--- src/rtl/branch_resolve_unit.sv ---
// Execute-stage branch/jump resolver: one-cycle registered decision, target and link,
// plus a 2-bit saturating branch history table read by fetch and saturating perf counters.
module branch_resolve_unit #(
  parameter int XLEN      = 32,
  parameter int AW        = 10,
  parameter int IMM_W     = 20,
  parameter int BHT_DEPTH = 16,
  parameter int CNT_W     = 16
) (
  input  logic             clk,
  input  logic             rst,
  input  logic             valid_in,
  input  logic             b,
  input  logic             j,
  input  logic             jr,
  input  logic [2:0]       funct3,
  input  logic [IMM_W-1:0] imm,
  input  logic [XLEN-1:0]  op0,
  input  logic [XLEN-1:0]  op1,
  input  logic [AW-1:0]    address,
  input  logic             pred_taken,
  input  logic [AW-1:0]    fetch_addr,
  output logic             fetch_pred,
  output logic             valid_out,
  output logic             branch,
  output logic [AW-1:0]    targetAddress,
  output logic [AW-1:0]    link_addr,
  output logic             mispredict,
  output logic             misaligned,
  output logic [CNT_W-1:0] branch_cnt,
  output logic [CNT_W-1:0] mispred_cnt
);

  localparam int IDX_W = $clog2(BHT_DEPTH);
  localparam int SW    = (XLEN > AW) ? XLEN : AW;

  // Request/response protocol: a request is accepted whenever valid_in is high (no
  // backpressure); its results appear with valid_out one cycle later. Result fields
  // hold across idle cycles and are only meaningful while valid_out is high.

  logic [SW-1:0]   imm_sx;
  logic [SW-1:0]   op0_ext;
  logic [SW-1:0]   addr_ext;
  logic [AW-1:0]   jr_tgt;
  logic [AW-1:0]   pc_tgt;
  logic [AW-1:0]   link_d;

  logic            is_jr;
  logic            is_j;
  logic            is_b;
  logic            any_kind;
  logic            cond_taken;
  logic            cond_legal;
  logic            train;
  logic            taken_d;
  logic [AW-1:0]   tgt_d;
  logic            mis_d;
  logic            count_mis;

  logic [IDX_W-1:0] upd_idx;
  logic [IDX_W-1:0] fetch_idx;
  logic [1:0]       bht_q [BHT_DEPTH];
  logic             unused_addr_bits;

  logic             valid_q;
  logic             branch_q;
  logic [AW-1:0]    tgt_q;
  logic [AW-1:0]    link_q;
  logic             mis_q;
  logic             misal_q;
  logic [CNT_W-1:0] branch_cnt_q;
  logic [CNT_W-1:0] mispred_cnt_q;

  // Operands are widened to the larger of XLEN/AW so the sums are exact before truncation.
  assign imm_sx   = SW'($signed(imm));
  assign op0_ext  = SW'(op0);
  assign addr_ext = SW'(address);
  assign jr_tgt   = AW'(op0_ext + imm_sx) & ~AW'(1);
  assign pc_tgt   = AW'(addr_ext + imm_sx);
  assign link_d   = address + AW'(4);

  assign is_jr    = jr;
  assign is_j     = j & ~jr;
  assign is_b     = b & ~j & ~jr;
  assign any_kind = b | j | jr;

  always_comb begin
    cond_taken = 1'b0;
    cond_legal = 1'b1;
    case (funct3)
      3'b000:  cond_taken = (op0 == op1);
      3'b001:  cond_taken = (op0 != op1);
      3'b100:  cond_taken = ($signed(op0) <  $signed(op1));
      3'b101:  cond_taken = ($signed(op0) >= $signed(op1));
      3'b110:  cond_taken = (op0 <  op1);
      3'b111:  cond_taken = (op0 >= op1);
      default: cond_legal = 1'b0;
    endcase
  end

  always_comb begin
    taken_d = 1'b0;
    tgt_d   = pc_tgt;
    if (is_jr) begin
      taken_d = 1'b1;
      tgt_d   = jr_tgt;
    end else if (is_j) begin
      taken_d = 1'b1;
    end else if (is_b) begin
      taken_d = cond_legal & cond_taken;
    end
  end

  assign train     = valid_in & is_b & cond_legal;
  assign mis_d     = taken_d != pred_taken;
  assign count_mis = valid_in & any_kind & mis_d;

  assign upd_idx   = address[IDX_W+1:2];
  assign fetch_idx = fetch_addr[IDX_W+1:2];
  // Reads the pre-edge array, so a same-cycle update to this index is not visible yet.
  assign fetch_pred = bht_q[fetch_idx][1];
  assign unused_addr_bits = ^{fetch_addr, address};

  always_ff @(posedge clk) begin
    if (rst) begin
      for (int i = 0; i < BHT_DEPTH; i++) begin
        bht_q[i] <= 2'b01;
      end
    end else if (train) begin
      if (cond_taken) begin
        if (bht_q[upd_idx] != 2'b11) bht_q[upd_idx] <= bht_q[upd_idx] + 2'b01;
      end else begin
        if (bht_q[upd_idx] != 2'b00) bht_q[upd_idx] <= bht_q[upd_idx] - 2'b01;
      end
    end
  end

  always_ff @(posedge clk) begin
    if (rst) begin
      valid_q  <= 1'b0;
      branch_q <= 1'b0;
      tgt_q    <= '0;
      link_q   <= '0;
      mis_q    <= 1'b0;
      misal_q  <= 1'b0;
    end else begin
      valid_q <= valid_in;
      if (valid_in) begin
        branch_q <= taken_d;
        tgt_q    <= tgt_d;
        link_q   <= link_d;
        mis_q    <= mis_d;
        misal_q  <= taken_d & (tgt_d[1:0] != 2'b00);
      end
    end
  end

  always_ff @(posedge clk) begin
    if (rst) begin
      branch_cnt_q  <= '0;
      mispred_cnt_q <= '0;
    end else begin
      if (train && branch_cnt_q != '1) branch_cnt_q <= branch_cnt_q + CNT_W'(1);
      if (count_mis && mispred_cnt_q != '1) mispred_cnt_q <= mispred_cnt_q + CNT_W'(1);
    end
  end

  assign valid_out     = valid_q;
  assign branch        = branch_q;
  assign targetAddress = tgt_q;
  assign link_addr     = link_q;
  assign mispredict    = mis_q;
  assign misaligned    = misal_q;
  assign branch_cnt    = branch_cnt_q;
  assign mispred_cnt   = mispred_cnt_q;

endmodule

--- config.mk ---
export PLATFORM = ihp-sg13g2
export DESIGN_NAME = branch_resolve_unit
export DESIGN_NICKNAME = d
export VERILOG_FILES = /design/src/rtl/branch_resolve_unit.sv
export SDC_FILE = /design/constraint.sdc
export NUM_CORES = 1
export LEC_CHECK = 0
export ABC_AREA = 0
export BUFFER_PORTS_ARGS = -buffer_cell sg13g2_buf_2
export CAP_MARGIN = 20
export CORE_MARGIN = 17
export CORE_UTILIZATION = 40
export DETAILED_ROUTE_END_ITERATION = 10
export GPL_ROUTABILITY_DRIVEN = 0
export PLACE_DENSITY = 0.65
export RECOVER_POWER = 25
export SYNTH_ARGS = -nofsm -noshare
export SYNTH_HDL_FRONTEND = slang
export SYNTH_SLANG_ARGS = --single-unit
--- constraint.sdc ---
create_clock -name clk -period 3.8 [get_ports clk]
set_input_delay 0.57 -clock clk [delete_from_list [all_inputs] [get_ports clk]]
set_output_delay 0.57 -clock clk [all_outputs]
set_load 0.01 [all_outputs]
After elaboration in Yosys (flattened, before gate mapping)
Memories as Yosys holds them, arrays and structs flattened.
Index checks and enable logic that the tools add are counted.
{"block": "totals", "register_bits": 56, "ramBits": 32, "memories": 1, "in_bits": 114}
{"name": "bht_q", "words": 16, "width": 2, "read_ports": 2, "rd_ports_with_merged_regs": 0, "write_ports": 16, "line": "62", "source": "logic [1:0] bht_q [BHT_DEPTH];"}
{"block": "op_classes", "eq_ne": 11, "n_bitwise": 14, "order_cmp": 4, "reduce_logical": 7, "n_addsub": 7, "muxes": 22}
{"cell": "greater-or-equal comparator 32 bit", "count": 2}
{"cell": "< comparator 32 bit", "count": 2}
{"cell": "adder 16 x 1 -> 16 bit (second input constant)", "count": 2}
{"cell": "equality test 32 bit", "count": 1}
{"cell": "inequality test 16 bit (second input constant)", "count": 2}
{"cell": "inequality test 32 bit", "count": 1}
{"cell": "adder 10 bit", "count": 2}
{"cell": "2-to-1 mux 1 bit", "count": 17}
{"cell": "equality test 3 bit (second input constant)", "count": 4}
{"cell": "adder 10 x 3 -> 10 bit (second input constant)", "count": 1}
{"cell": "2-to-1 mux 10 bit", "count": 1}
{"cell": "bitwise AND 1 bit", "count": 9}
{"cell": "case mux 1 bit (6 select lines)", "count": 1}
{"cell": "OR reduction 6 bit", "count": 1}
{"cell": "2-to-1 mux 2 bit", "count": 2}
{"cell": "2-to-1 mux 4 bit", "count": 1}
{"cell": "nonzero test 2 bit", "count": 2}
{"cell": "equality test 3 x 1 -> 1 bit (second input constant)", "count": 1}
{"cell": "zero test 3 bit", "count": 1}
{"cell": "OR 1 bit", "count": 3}
{"cell": "adder 2 x 1 -> 2 bit (second input constant)", "count": 1}
{"cell": "logical AND 1 bit", "count": 2}
{"cell": "inequality test 2 bit (second input constant)", "count": 1}
{"cell": "NOT 1 bit", "count": 2}
{"cell": "3 further kinds", "count": 3}

Longest topological paths before layout
Gate-level depths: netlist of the first run.
{"block": "logic_depth", "depth_word": 11, "mapped_depth": 15, "depth_no_buf": 11}

Worst setup path after synthesis of the first run
No wires, ideal clock.
{"block": "synth_timing", "path_kind": "input -> register", "startpoint": "in op0[20]", "endpoint": "reg mispred_cnt_q[10], in the netlist mispred_cnt[10]", "path_slack_ns": 1.291, "required_time_ns": 3.682, "path_buffers": 3, "setup_time_ns": 0.118, "cell_stages": 14, "arrival_ns": 2.391, "path_cell_list": "nand2b_2 -> nand4_1 -> nor4_2 -> nand2_2 -> or4_1 -> a221oi_1 -> a22oi_1 -> buf_4 -> and4_2 -> nor3_1 -> buf_2 -> buf_2 -> mux2_1 -> mux2_1"}
{"block": "synth_via", "elab_chain_cells": 9}
{"item": "from (decl)", "line": "18", "source": "input logic [XLEN-1:0] op0,"}
{"item": "greater-or-equal comparator 32 bit (tied with other cells)", "line": "96", "source": "3'b111: cond_taken = (op0 >= op1);"}
{"item": "case mux 1 bit (6 select lines) *", "line": "90", "source": "case (funct3)"}
{"item": "bitwise AND 1 bit *", "line": "110", "source": "taken_d = cond_legal & cond_taken;"}
{"item": "2-to-1 mux 1 bit *", "line": "109", "source": "end else if (is_b) begin"}
{"item": "2-to-1 mux 1 bit *", "line": "107", "source": "end else if (is_j) begin"}
{"item": "2-to-1 mux 1 bit *", "line": "104", "source": "if (is_jr) begin"}
{"item": "inequality test 1 bit *", "line": "115", "source": "assign mis_d = taken_d != pred_taken;"}
{"item": "bitwise AND 1 bit *", "line": "116", "source": "assign count_mis = valid_in & any_kind & mis_d;"}
{"item": "logical AND 1 bit *", "line": "164", "source": "if (count_mis && mispred_cnt_q != '1) mispred_cnt_q <= mispred_cnt_q + CNT_W'(1);"}
{"item": "to (signal assigned)", "line": "164"}
{"item": "to (decl)", "line": "72", "source": "logic [CNT_W-1:0] mispred_cnt_q;"}
Mark *: on every way between the ends. The rest lies on a longest branch, timed or not.
A chain may end at the register's enable or synchronous reset.

==> reports/qor.csv, run 1 <==
metric;value;unit
Sum Neg Setup Slack;0;ps
I/O pins;171;
commonest non-fill, non-tap cells in the layout;buf_2 (120), buf_1 (89), dfrbpq_1 (88), tiehi (88), nor2_1 (74);
first-pass GRT wire length;44550;microns
register bit total from synthesis;88;
Yosys warning total;1;
number of remaining DRC errors;0;
Tapcells;0;
Reg clk slew, reported paths;30;ps
max-fanout violation count;1;
TritonRoute pass-1 iters;5;
final antenna-violating net count;0;
initial antenna violation count;0;
Cell Rows;47;
vias;6743;
Critical Path AT;2960;ps
Synth Area per Inst;14.46;sq um
depth of the CTS H-tree;4;
CTS Hold Bufs;0;
placed cells;1148;
unrepaired setup endpoints after global routing;no;
# clock sinks;88;
DRT iter0 DRCs;255;
Slew headroom;82.10;%
Post-CTS Setup Bufs;0;
max-slew violations;0;
ratio of cells with drive above 1 in the final layout;13.47;%
Layout Nets;1281;
setup violators final;0;
WS Path Type;primary input to register;
full die area;46780;sq um
Worst Path Max Fanout;8;
violated checks;fanout limit;
actual slew at the worst max-slew pin;448.8;ps
Root Buffer;buf_8;
Top FF cell, synth;dfrbpq_1;
wire per inst;24.09;microns
global route overflow;0;
minimum clock period;2771;ps
area of the mapped netlist;13290;sq um
Detailed Place HPWL;23460;microns
CTS tree;done;
post-CTS sizing;0;
max-cap violation count;0;
largest net degree at the start of global routing;17;
Inserted Diodes;0;
Total GRT Usage;8.089;%
Seq/Total Area, Yosys;32.43;%
vias in the first global route;6938;
clk buf depth;2;
die height;216.3;microns
fin cells;1173;
Die Span X;216.3;microns
port bufs;154;
status;complete, but fails checks;
Num CTS Buffers;17;
later-pin clock latency in the skew report;310;ps
Cell variety after synth;40;
post-layout util;48.68;%
Max Fclk;360.8;MHz
Power Dens Cells;160.8;nW/um^2
Synth Instances;919;
core box area;32320;sq um
CP Launch Type;primary input;
CP Capture Type;register;
Routed WL;28260;microns
Clock Skews;9.946;ps
Hold Vio Cnt, Final;0;
worst path required time;3990;ps
period utilization;72.93;%
Initial Utilization;41.13;%
min-delay worst type;register to register;
Leakage;1101;nW
commonest non-fill, non-tap cell in the layout;buf_2;
synth-to-layout area growth;18.37;%
maximum vdd drop;2.433;mV
vias per cell;5.749;
-- cells in the mapped netlist (34+ instances only) --
master	count	share of area (%)
xnor2_1	38	4.1
inv_1	47	1.9
mux2_1	66	9.0
buf_1	39	2.1
o21ai_1	49	3.3
a21oi_1	48	3.3
nand2_1	69	3.8
nor2_1	74	4.0
dfrbpq_1	88	32
nand2b_1	34	2.3
nor2b_1	57	3.9
nand3_1	45	3.1
nor3_1	45	3.1
-- metal layers --
layer	vias up	wire, microns	GRT usage (%)
Metal5	-	0	0
Metal1	3671	-	-
Metal2	2967	15380	20.58
Metal4	0	513	0.07465
Metal3	105	12370	12.60
-- sequential cells by signal (all words and copies together), names as in the netlist --
register / cells
targetAddress: 10
link_addr: 10
mispred_cnt: 16
bht_q: 32
mispredict: 1
branch: 1
branch_cnt: 16
misaligned: 1
valid_out: 1
-- logic make-up (layout without fill, tap and decap cells) --
family                 Yosys count  in the layout  synth area share, %
other                            1             88              0.05460
flip-flops                      88             88                32.43
AO/OA/AOI/OAI                  137            137                10.63
XOR/XNOR                        60             60                6.552
multiplexers                    81             81                13.17
buffers and inverters          114            281                7.317
AND/OR/NAND/NOR                438            438                29.84
-- where the power goes --
group / internal, mW / switching (mW) / total [mW]
Combinational: 0.146 / 0.183 / 0.329
Sequential: 1.26 / 0.00926 / 1.27
Clock: 0.636 / 0.299 / 0.936
Total: 2.04 / 0.491 / 2.53
-- worst max-delay path: stages --
cell,delay (ps)
buf_2,60
nand2b_2,80
nand4_1,180
nor4_2,270
nand2_2,90
or4_1,210
a221oi_1,140
a22oi_1,280
and4_1,170
nor4_2,160
buf_1,180
buf_1,180
nand3_1,220
mux2_1,180
-- per-stage QoR --
stage,power (mW),setup slack [ps],hold WS (ps),cell area (sq um)
6_report,2.530,1029,294.5,15730
5_1_grt,2.628,836.0,323.2,15730
4_1_cts,2.559,1069,298.7,15800
3_5_place_dp,1.607,740.3,290.1,15010
3_3_place_gp,1.603,763.8,283.0,15010
2_1_floorplan,1.509,1291,296.0,13920
-- final timing paths --
check | depth (start not counted) | slack, ps | endpoint | start
setup reg to reg | 13 | 1470 | mispred_cnt[6]$_SDFFE_PP0P_ | mispred_cnt[0]$_SDFFE_PP0P_
setup / recovery | 14 | 1030 | bht_q[11][1]$_SDFFCE_PN0P_ | op0[20]
hold reg to reg | 2 | 290 | targetAddress[7]$_SDFFE_PP0P_ | targetAddress[7]$_SDFFE_PP0P_
hold / removal | 2 | 290 | targetAddress[7]$_SDFFE_PP0P_ | targetAddress[7]$_SDFFE_PP0P_
-- final cells by class --
type                    instances  area (sq um)
fillers                      1982         16590
multi-input cells             716          8002
flip-flops and latches         88          4311
repair buffers                209          1735
clock buffers                  17         749.3
tie cells                      88         638.7
inverters                      47         255.8
clock inverters                 8         43.55
No activity file was read; power rests on OpenSTA's default activity.
==> inputs of run 2 (changes only) <==
--- a/config.mk
+++ b/config.mk
@@ -5,14 +5,14 @@
 export SDC_FILE = /design/constraint.sdc
 export NUM_CORES = 1
 export LEC_CHECK = 0
-export ABC_AREA = 0
+export ABC_AREA = 1
 export BUFFER_PORTS_ARGS = -buffer_cell sg13g2_buf_2
 export CAP_MARGIN = 20
 export CORE_MARGIN = 17
 export CORE_UTILIZATION = 40
 export DETAILED_ROUTE_END_ITERATION = 10
 export GPL_ROUTABILITY_DRIVEN = 0
-export PLACE_DENSITY = 0.65
+export PLACE_DENSITY = 0.68
 export RECOVER_POWER = 25
 export SYNTH_ARGS = -nofsm -noshare
 export SYNTH_HDL_FRONTEND = slang
==> constraint.sdc (replaced) <==
create_clock -name clk -period 2.5 [get_ports clk]
set_input_delay 0.375 -clock clk [delete_from_list [all_inputs] [get_ports clk]]
set_output_delay 0.375 -clock clk [all_outputs]
set_load 0.01 [all_outputs]
==> run 2 against run 1 <==
Net effect:
- the flow still finishes with violations (fanout limit)
- wire length decreased by 9.5%
- largest cell class unchanged
- count of clock-buffer cells in the layout unchanged
- global-route usage decreased by 0.052 points
- final cell count increased by 5.4%
- combinational power increased by 44%
- sequential power increased by 55%
- clock skew decreased by 7.6 ps
- area after synthesis decreased by 9.8%
- sequential share of layout area increased by 2.0 points
- critical endpoint is now branch_cnt[13]$_SDFFE_PP0P_
- non-clock buffer count decreased by 6
- total power increased by 52%
- critical path depth increased by 12
==> reports/qor.csv, run 2 <==
metric;value;unit;change
status;complete, but fails checks;;
violated checks;fanout limit;;
Int Power;3.101;mW;+52%
Layout Nets;1344;;+4.9%
Slew headroom;89.19;%;+7.1 points
setup violators final;0;;unchanged
die height;207.2;microns;-4.2%
most frequent cells after synthesis;nand2_1 (177), nor2_1 (97), dfrbpq_1 (88);;
Detailed Place HPWL;21360;microns;-9.0%
Tapcells;0;;unchanged
later-pin clock latency in the skew report;290;ps;-20 ps
actual slew at the worst max-slew pin;271.1;ps;-177.7 ps
Switch Pwr;0.7481;mW;+52%
Seq/Total Area, Yosys;35.94;%;+3.5 points
crit path to;branch_cnt[13]$_SDFFE_PP0P_;;
period utilization;83.51;%;
commonest non-fill, non-tap cell in the layout;nand2_1;;
CTS tree;done;;
Leakage;978.8;nW;-11%
reg-to-reg critical path startpoint;branch_cnt[0]$_SDFFE_PP0P_;;
Comb pwr share;12.3;%;-0.7 points
max reg flops;32;;unchanged
TritonRoute pass-1 iters;5;;unchanged
ratio of cells with drive above 1 in the final layout;19.66;%;+6.2 points
depth of the CTS H-tree;4;;unchanged
Power Dens Cells;262.9;nW/um^2;+63%
Setup WS post-layout;412.1;ps;-616.4 ps
Post-CTS Setup Bufs;0;;unchanged
Root Buffer;buf_8;;
full die area;42920;sq um;-8.3%
commonest non-fill, non-tap cells in the layout;nand2_1 (177), buf_2 (124), nor2_1 (97);;
post-CTS sizing;0;;unchanged
Yosys warning total;1;;unchanged
Synth Instances;960;;+4.5%
number of remaining DRC errors;0;;unchanged
Sum Neg Setup Slack;0;ps;unchanged
Worst Path Max Fanout;7;;-1
Cell variety after synth;36;;-10%
post-synth top area share;35.94;%;+3.5 points
most numerous cell in the Yosys netlist;nand2_1;;
register bit total from synthesis;88;;unchanged
clk buf depth;2;;unchanged
Inserted Diodes;0;;unchanged
worst flop-to-flop path endpoint;branch_cnt[13]$_SDFFE_PP0P_;;
vias in the first global route;6621;;-4.6%
largest net degree at the start of global routing;17;;unchanged
Fillers;1838;;-7.3%
max-slew violations;0;;unchanged
Cell Rows;45;;-4.3%
minimum clock period;2088;ps;
vias;6525;;-3.2%
Biggest register;bht_q;;
synth-to-layout area growth;22.10;%;
worst path required time;2670;ps;-1320 ps
critical path startpoint;branch_cnt[0]$_SDFFE_PP0P_;;
vias per cell;5.279;;-8.2%
worst reg-to-reg path cell count;26;;+13
WS Path Type;register to register;;
Synth area leaders;dfrbpq_1 (36%), nand2_1 (11%), nor2_1 (5.9%);;
min-delay worst type;primary input to register;;
Critical Path AT;2260;ps;-700 ps
CP Capture Type;register;;
Seq pwr share;51.1;%;+1.1 points
switching share of power;19.43;%;+0.035 points
area of the mapped netlist;11990;sq um;-9.8%
max-cap violation count;0;;unchanged
Num CTS Buffers;17;;unchanged
I/O pins;171;;unchanged
maximum vdd drop;2.802;mV;+15%
Reg clk slew, reported paths;30;ps;about the same
CP Launch Type;register;;
clock power share;36.6;%;-0.4 points
Synth Area per Inst;12.49;sq um;-14%
DRT iter0 DRCs;315;;+24%
Max Fclk;479.0;MHz;
initial antenna violation count;0;;unchanged
CTS Hold Bufs;0;;unchanged
wire per inst;20.70;microns;-14%
first-pass GRT wire length;40280;microns;-9.6%
Hold Vio Cnt, Final;0;;unchanged
port bufs;154;;unchanged
Die Span X;207.2;microns;-4.2%
max-fanout violation count;1;;unchanged
final antenna-violating net count;0;;unchanged
R2R setup slack;410;ps;-1060 ps
unrepaired setup endpoints after global routing;no;;
Synth area leader;dfrbpq_1;;
Top FF cell, synth;dfrbpq_1;;
Total GRT Usage;8.037;%;-0.052 points
hold slack;294.3;ps;-0.2730 ps
Clock Skews;2.388;ps;-7.557 ps
Initial Utilization;40.81;%;-0.32 points
core box area;29390;sq um;-9.1%
global route overflow;0;;unchanged
# clock sinks;88;;unchanged
Routed WL;25580;microns;-9.5%
dpl ws;111.3;ps;-629.0 ps
run 2: cell type report:
type,count,area [sq um],share of cell area [%]
clock inverters,8,43.55,0.2973
multi-input cells,717,6499,44.38
clock buffers,17,749.3,5.116
repair buffers,203,1715,11.71
flip-flops and latches,88,4311,29.44
tie cells,88,638.7,4.361
inverters,115,689.5,4.708
run 2: layer usage:
layer / wire (microns) / share of wire (%) / GRT usage, %
Metal2: 13180 / 52 / 19.39
Metal3: 11650 / 46 / 13.21
Metal4: 727 / 2.8 / 0.1958
Metal5: 29 / 0.11 / 0
run 2: critical path, stage by stage (launching register included):
cell	delay [ps]
dfrbpq_1	230
nand4_1	150
nor2b_1	100
nand2_1	80
nor2b_1	80
inv_2	40
nor2b_1	70
inv_2	40
nor2b_2	50
inv_2	30
nor2b_1	70
inv_2	40
nor2b_2	50
inv_2	30
nor2b_1	70
inv_2	40
nor2b_2	50
inv_2	40
nor2b_2	60
nand2_2	70
inv_2	40
a21oi_2	60
inv_2	70
buf_1	160
nor2_1	80
xnor2_1	100
nor2_1	60
run 2: cell families (layout without fill, tap and decap cells):
group                     Yosys count  after routing  share of synthesized area [%]
other                               1             88                        0.06051
buffers and inverters             154            343                          9.818
DFF                                88             88                          35.94
AOI/OAI and AO/OA                 162            162                          12.87
xor gates and xnor gates           33             33                          3.994
and+or+nand+nor                   522            522                          37.32
run 2: power by group through the flow:
stage	registers, mW	logic (mW)	clock network [mW]
after global routing	1.97	0.536	1.49
final	1.97	0.475	1.41
after floorplan	1.98	0.316	0
after global placement	1.98	0.470	0
after CTS	1.97	0.479	1.44
after detailed placement	1.98	0.478	0
run 2: worst min path at each step:
| stage | cells past startpoint | start | endpoint |
|---|---|---|---|
| finish | 3 | address[0] | link_addr[0]$_SDFFE_PP0P_ |
| global route | 3 | address[0] | link_addr[0]$_SDFFE_PP0P_ |
| CTS | 2 | rst | branch_cnt[14]$_SDFFE_PP0P_ |
| detailed placement | 2 | bht_q[14][0]$_SDFFCE_PN1P_ | bht_q[14][0]$_SDFFCE_PN1P_ |
| global placement | 2 | targetAddress[0]$_SDFFE_PP0P_ | targetAddress[0]$_SDFFE_PP0P_ |
| floorplan | 2 | bht_q[10][0]$_SDFFCE_PN1P_ | bht_q[10][0]$_SDFFCE_PN1P_ |
run 2: per-stage QoR:
stage | total power, mW | cell area, sq um | instances | utilization, %
after CTS | 3.885 | 14710 | 1236 | 50.03
after detailed placement | 2.461 | 13910 | 1211 | 47.33
after global routing | 3.993 | 14650 | 1236 | 49.83
after floorplan | 2.300 | 12630 | 1047 | -
after global placement | 2.453 | 13910 | 1211 | 47.33
final | 3.850 | 14650 | 1236 | 49.83
==> inputs of run 3 (changes only) <==
--- a/config.mk
+++ b/config.mk
@@ -5,14 +5,14 @@
 export SDC_FILE = /design/constraint.sdc
 export NUM_CORES = 1
 export LEC_CHECK = 0
-export ABC_AREA = 1
+export ABC_AREA = 0
 export BUFFER_PORTS_ARGS = -buffer_cell sg13g2_buf_2
 export CAP_MARGIN = 20
 export CORE_MARGIN = 17
 export CORE_UTILIZATION = 40
 export DETAILED_ROUTE_END_ITERATION = 10
 export GPL_ROUTABILITY_DRIVEN = 0
-export PLACE_DENSITY = 0.68
+export PLACE_DENSITY = 0.67
 export RECOVER_POWER = 25
 export SYNTH_ARGS = -nofsm -noshare
 export SYNTH_HDL_FRONTEND = slang
==> constraint.sdc (replaced) <==
create_clock -name clk -period 1.85 [get_ports clk]
set_input_delay 0.2775 -clock clk [delete_from_list [all_inputs] [get_ports clk]]
set_output_delay 0.2775 -clock clk [all_outputs]
set_load 0.01 [all_outputs]
==> run 3 against run 2 <==
Net effect:
- the flow finishes with violations (fanout limit, setup timing)
- design area grew 21%
- clock power grew 35%
- largest power group unchanged
- critical path type is now primary input to register
- critical endpoint is now mispred_cnt[13]$_SDFFE_PP0P_
- critical path depth shrank 9
==> reports/qor.csv, run 3 (same netlist as run 1, synthesis figures left out) <==
metric;value;unit;change
Clock Skews;5.007;ps;+2.619 ps
hold_sp;rst;;
CTS Hold Bufs;0;;unchanged
placed cells;1316;;+8.7%
worst path required time;2030;ps;-640 ps
later-pin clock latency in the skew report;300;ps;about the same
Worst Path Max Fanout;6;;-1
Num CTS Buffers;17;;unchanged
ratio of cells with drive above 1 in the final layout;16.04;%;-3.6 points
Tapcells;0;;unchanged
Power Dens Cells;300.3;nW/um^2;+14%
vias per cell;5.547;;+5.1%
Initial Utilization;41.13;%;+0.32 points
Metal4 wire length;1349;microns;+86%
clk buf depth;2;;unchanged
R2R setup slack;-60;ps;-470 ps
port bufs;154;;unchanged
Max Fclk;478.6;MHz;
Metal3 routed WL;12320;microns;+5.8%
vias;7538;;+16%
Inserted Diodes;0;;unchanged
min-delay worst type;primary input to register;;
actual slew at the worst max-slew pin;306.0;ps;+34.87 ps
Total GRT Usage;8.794;%;+0.76 points
Layout Nets;1467;;+9.2%
critical path startpoint;op0[0];;
period utilization;112.9;%;
# clock sinks;88;;unchanged
crit path to;mispred_cnt[13]$_SDFFE_PP0P_;;
Leakage;990.0;nW;+1.2%
Design Area, Final;17790;sq um;+21%
commonest non-fill, non-tap cells in the layout;buf_1 (231), buf_2 (138), dfrbpq_1 (88), tiehi (88), nor2_1 (73);;
Setup WS post-layout;-239.4;ps;-651.5 ps
depth of the CTS H-tree;4;;unchanged
Critical Path AT;2270;ps;about the same
CTS tree;done;;
vias in the first global route;7577;;+14%
number of remaining DRC errors;0;;unchanged
Slew headroom;87.80;%;-1.4 points
DRT Metal2 WL;17750;microns;+35%
violated checks;fanout limit, setup timing;;
global route overflow;0;;unchanged
largest net degree at the start of global routing;17;;unchanged
post-layout util;55.03;%;+5.2 points
dpl ws;-586.8;ps;-698.1 ps
max reg flops;32;;unchanged
minimum clock period;2089;ps;
maximum vdd drop;10.27;mV;+270%
CP Launch Type;primary input;;
final antenna-violating net count;0;;unchanged
TritonRoute pass-1 iters;4;;-1
Hold Vio Cnt, Final;0;;unchanged
wire per inst;23.13;microns;+12%
reg-to-reg critical path startpoint;mispred_cnt[3]$_SDFFE_PP0P_;;
Cell Rows;47;;+4.4%
commonest non-fill, non-tap cell in the layout;buf_1;;
worst flop-to-flop path endpoint;mispred_cnt[13]$_SDFFE_PP0P_;;
worst reg-to-reg path cell count;12;;-54%
synth-to-layout area growth;33.81;%;
Die Span X;216.3;microns;+4.4%
max-slew violations;0;;unchanged
fin cells;1359;;+10%
Routed WL;31430;microns;+23%
core box area;32320;sq um;+10%
max-cap violation count;0;;unchanged
Biggest register;bht_q;;
first-pass GRT wire length;48750;microns;+21%
full die area;46780;sq um;+9.0%
setup violators final;51;;+51
Root Buffer;buf_8;;
CP Capture Type;register;;
Cell Area, Placed;16410;sq um;+18%
initial antenna violation count;0;;unchanged
max-fanout violation count;1;;unchanged
Fillers;1953;;+6.3%
status;complete, but fails checks;;
die height;216.3;microns;+4.4%
I/O pins;171;;unchanged
Reg clk slew, reported paths;30;ps;about the same
Detailed Place HPWL;25600;microns;+20%
DRT iter0 DRCs;432;;+37%
WS Path Type;primary input to register;;
unrepaired setup endpoints after global routing;yes;;
[run 3: layout make-up]
class / instances / area [sq um] / area share (%)
multi-input cells: 716 / 8078 / 45.41
repair buffers: 395 / 3710 / 20.86
clock buffers: 17 / 749.3 / 4.213
tie cells: 88 / 638.7 / 3.591
flip-flops and latches: 88 / 4311 / 24.24
inverters: 47 / 255.8 / 1.438
clock inverters: 8 / 43.55 / 0.2448
[run 3: power breakdown]
part	total (mW)	internal (mW)	switching, mW
Clock	1.91	1.31	0.599
Sequential	2.60	2.58	0.0171
Combinational	0.836	0.417	0.419
[run 3: through the flow]
stage | total power, mW | hold WS, ps | TNS, ps
after detailed placement | 3.393 | 297.7 | -28050
after global routing | 5.543 | 162.5 | -15720
after CTS | 5.350 | 146.9 | -7053
final | 5.341 | 174.3 | -9318
after global placement | 3.382 | 282.9 | -27060
after floorplan | 3.109 | 296.5 | -9847
[run 3: how the worst min path moves through the flow]
stage,end,cells after the start
6_report,branch_cnt[15]$_SDFFE_PP0P_,2
5_1_grt,branch_cnt[15]$_SDFFE_PP0P_,2
4_1_cts,branch_cnt[15]$_SDFFE_PP0P_,2
3_5_place_dp,misaligned$_SDFFE_PP0P_,2
3_3_place_gp,targetAddress[7]$_SDFFE_PP0P_,2
2_1_floorplan,mispred_cnt[15]$_SDFFE_PP0P_,2
[run 3: per-layer routing]
| layer | up-vias | global-route usage (%) | share of wire [%] |
|---|---|---|---|
| Metal1 | 4051 | - | - |
| Metal2 | 3302 | 23.57 | 56 |
| Metal3 | 185 | 12.60 | 39 |
| Metal4 | 0 | 0.2986 | 4.3 |
| Metal5 | - | 0 | 0 |
[run 3: timing repair]
action                                  CTS  global route
gates resized for setup                  22            23
pin swaps                                19            25
endpoints found under the setup margin   51            51
setup buffers                             7            12
[run 3: worst max-delay path, stage by stage]
cell	delay [ps]
buf_16	60
nand2b_2	120
a221oi_1	180
a221oi_1	160
buf_1	110
o21ai_1	90
a221oi_1	80
or3_1	150
a22oi_1	80
buf_2	130
buf_2	110
and4_2	180
nor3_2	50
buf_8	100
buf_16	80
mux2_1	140
mux2_1	170
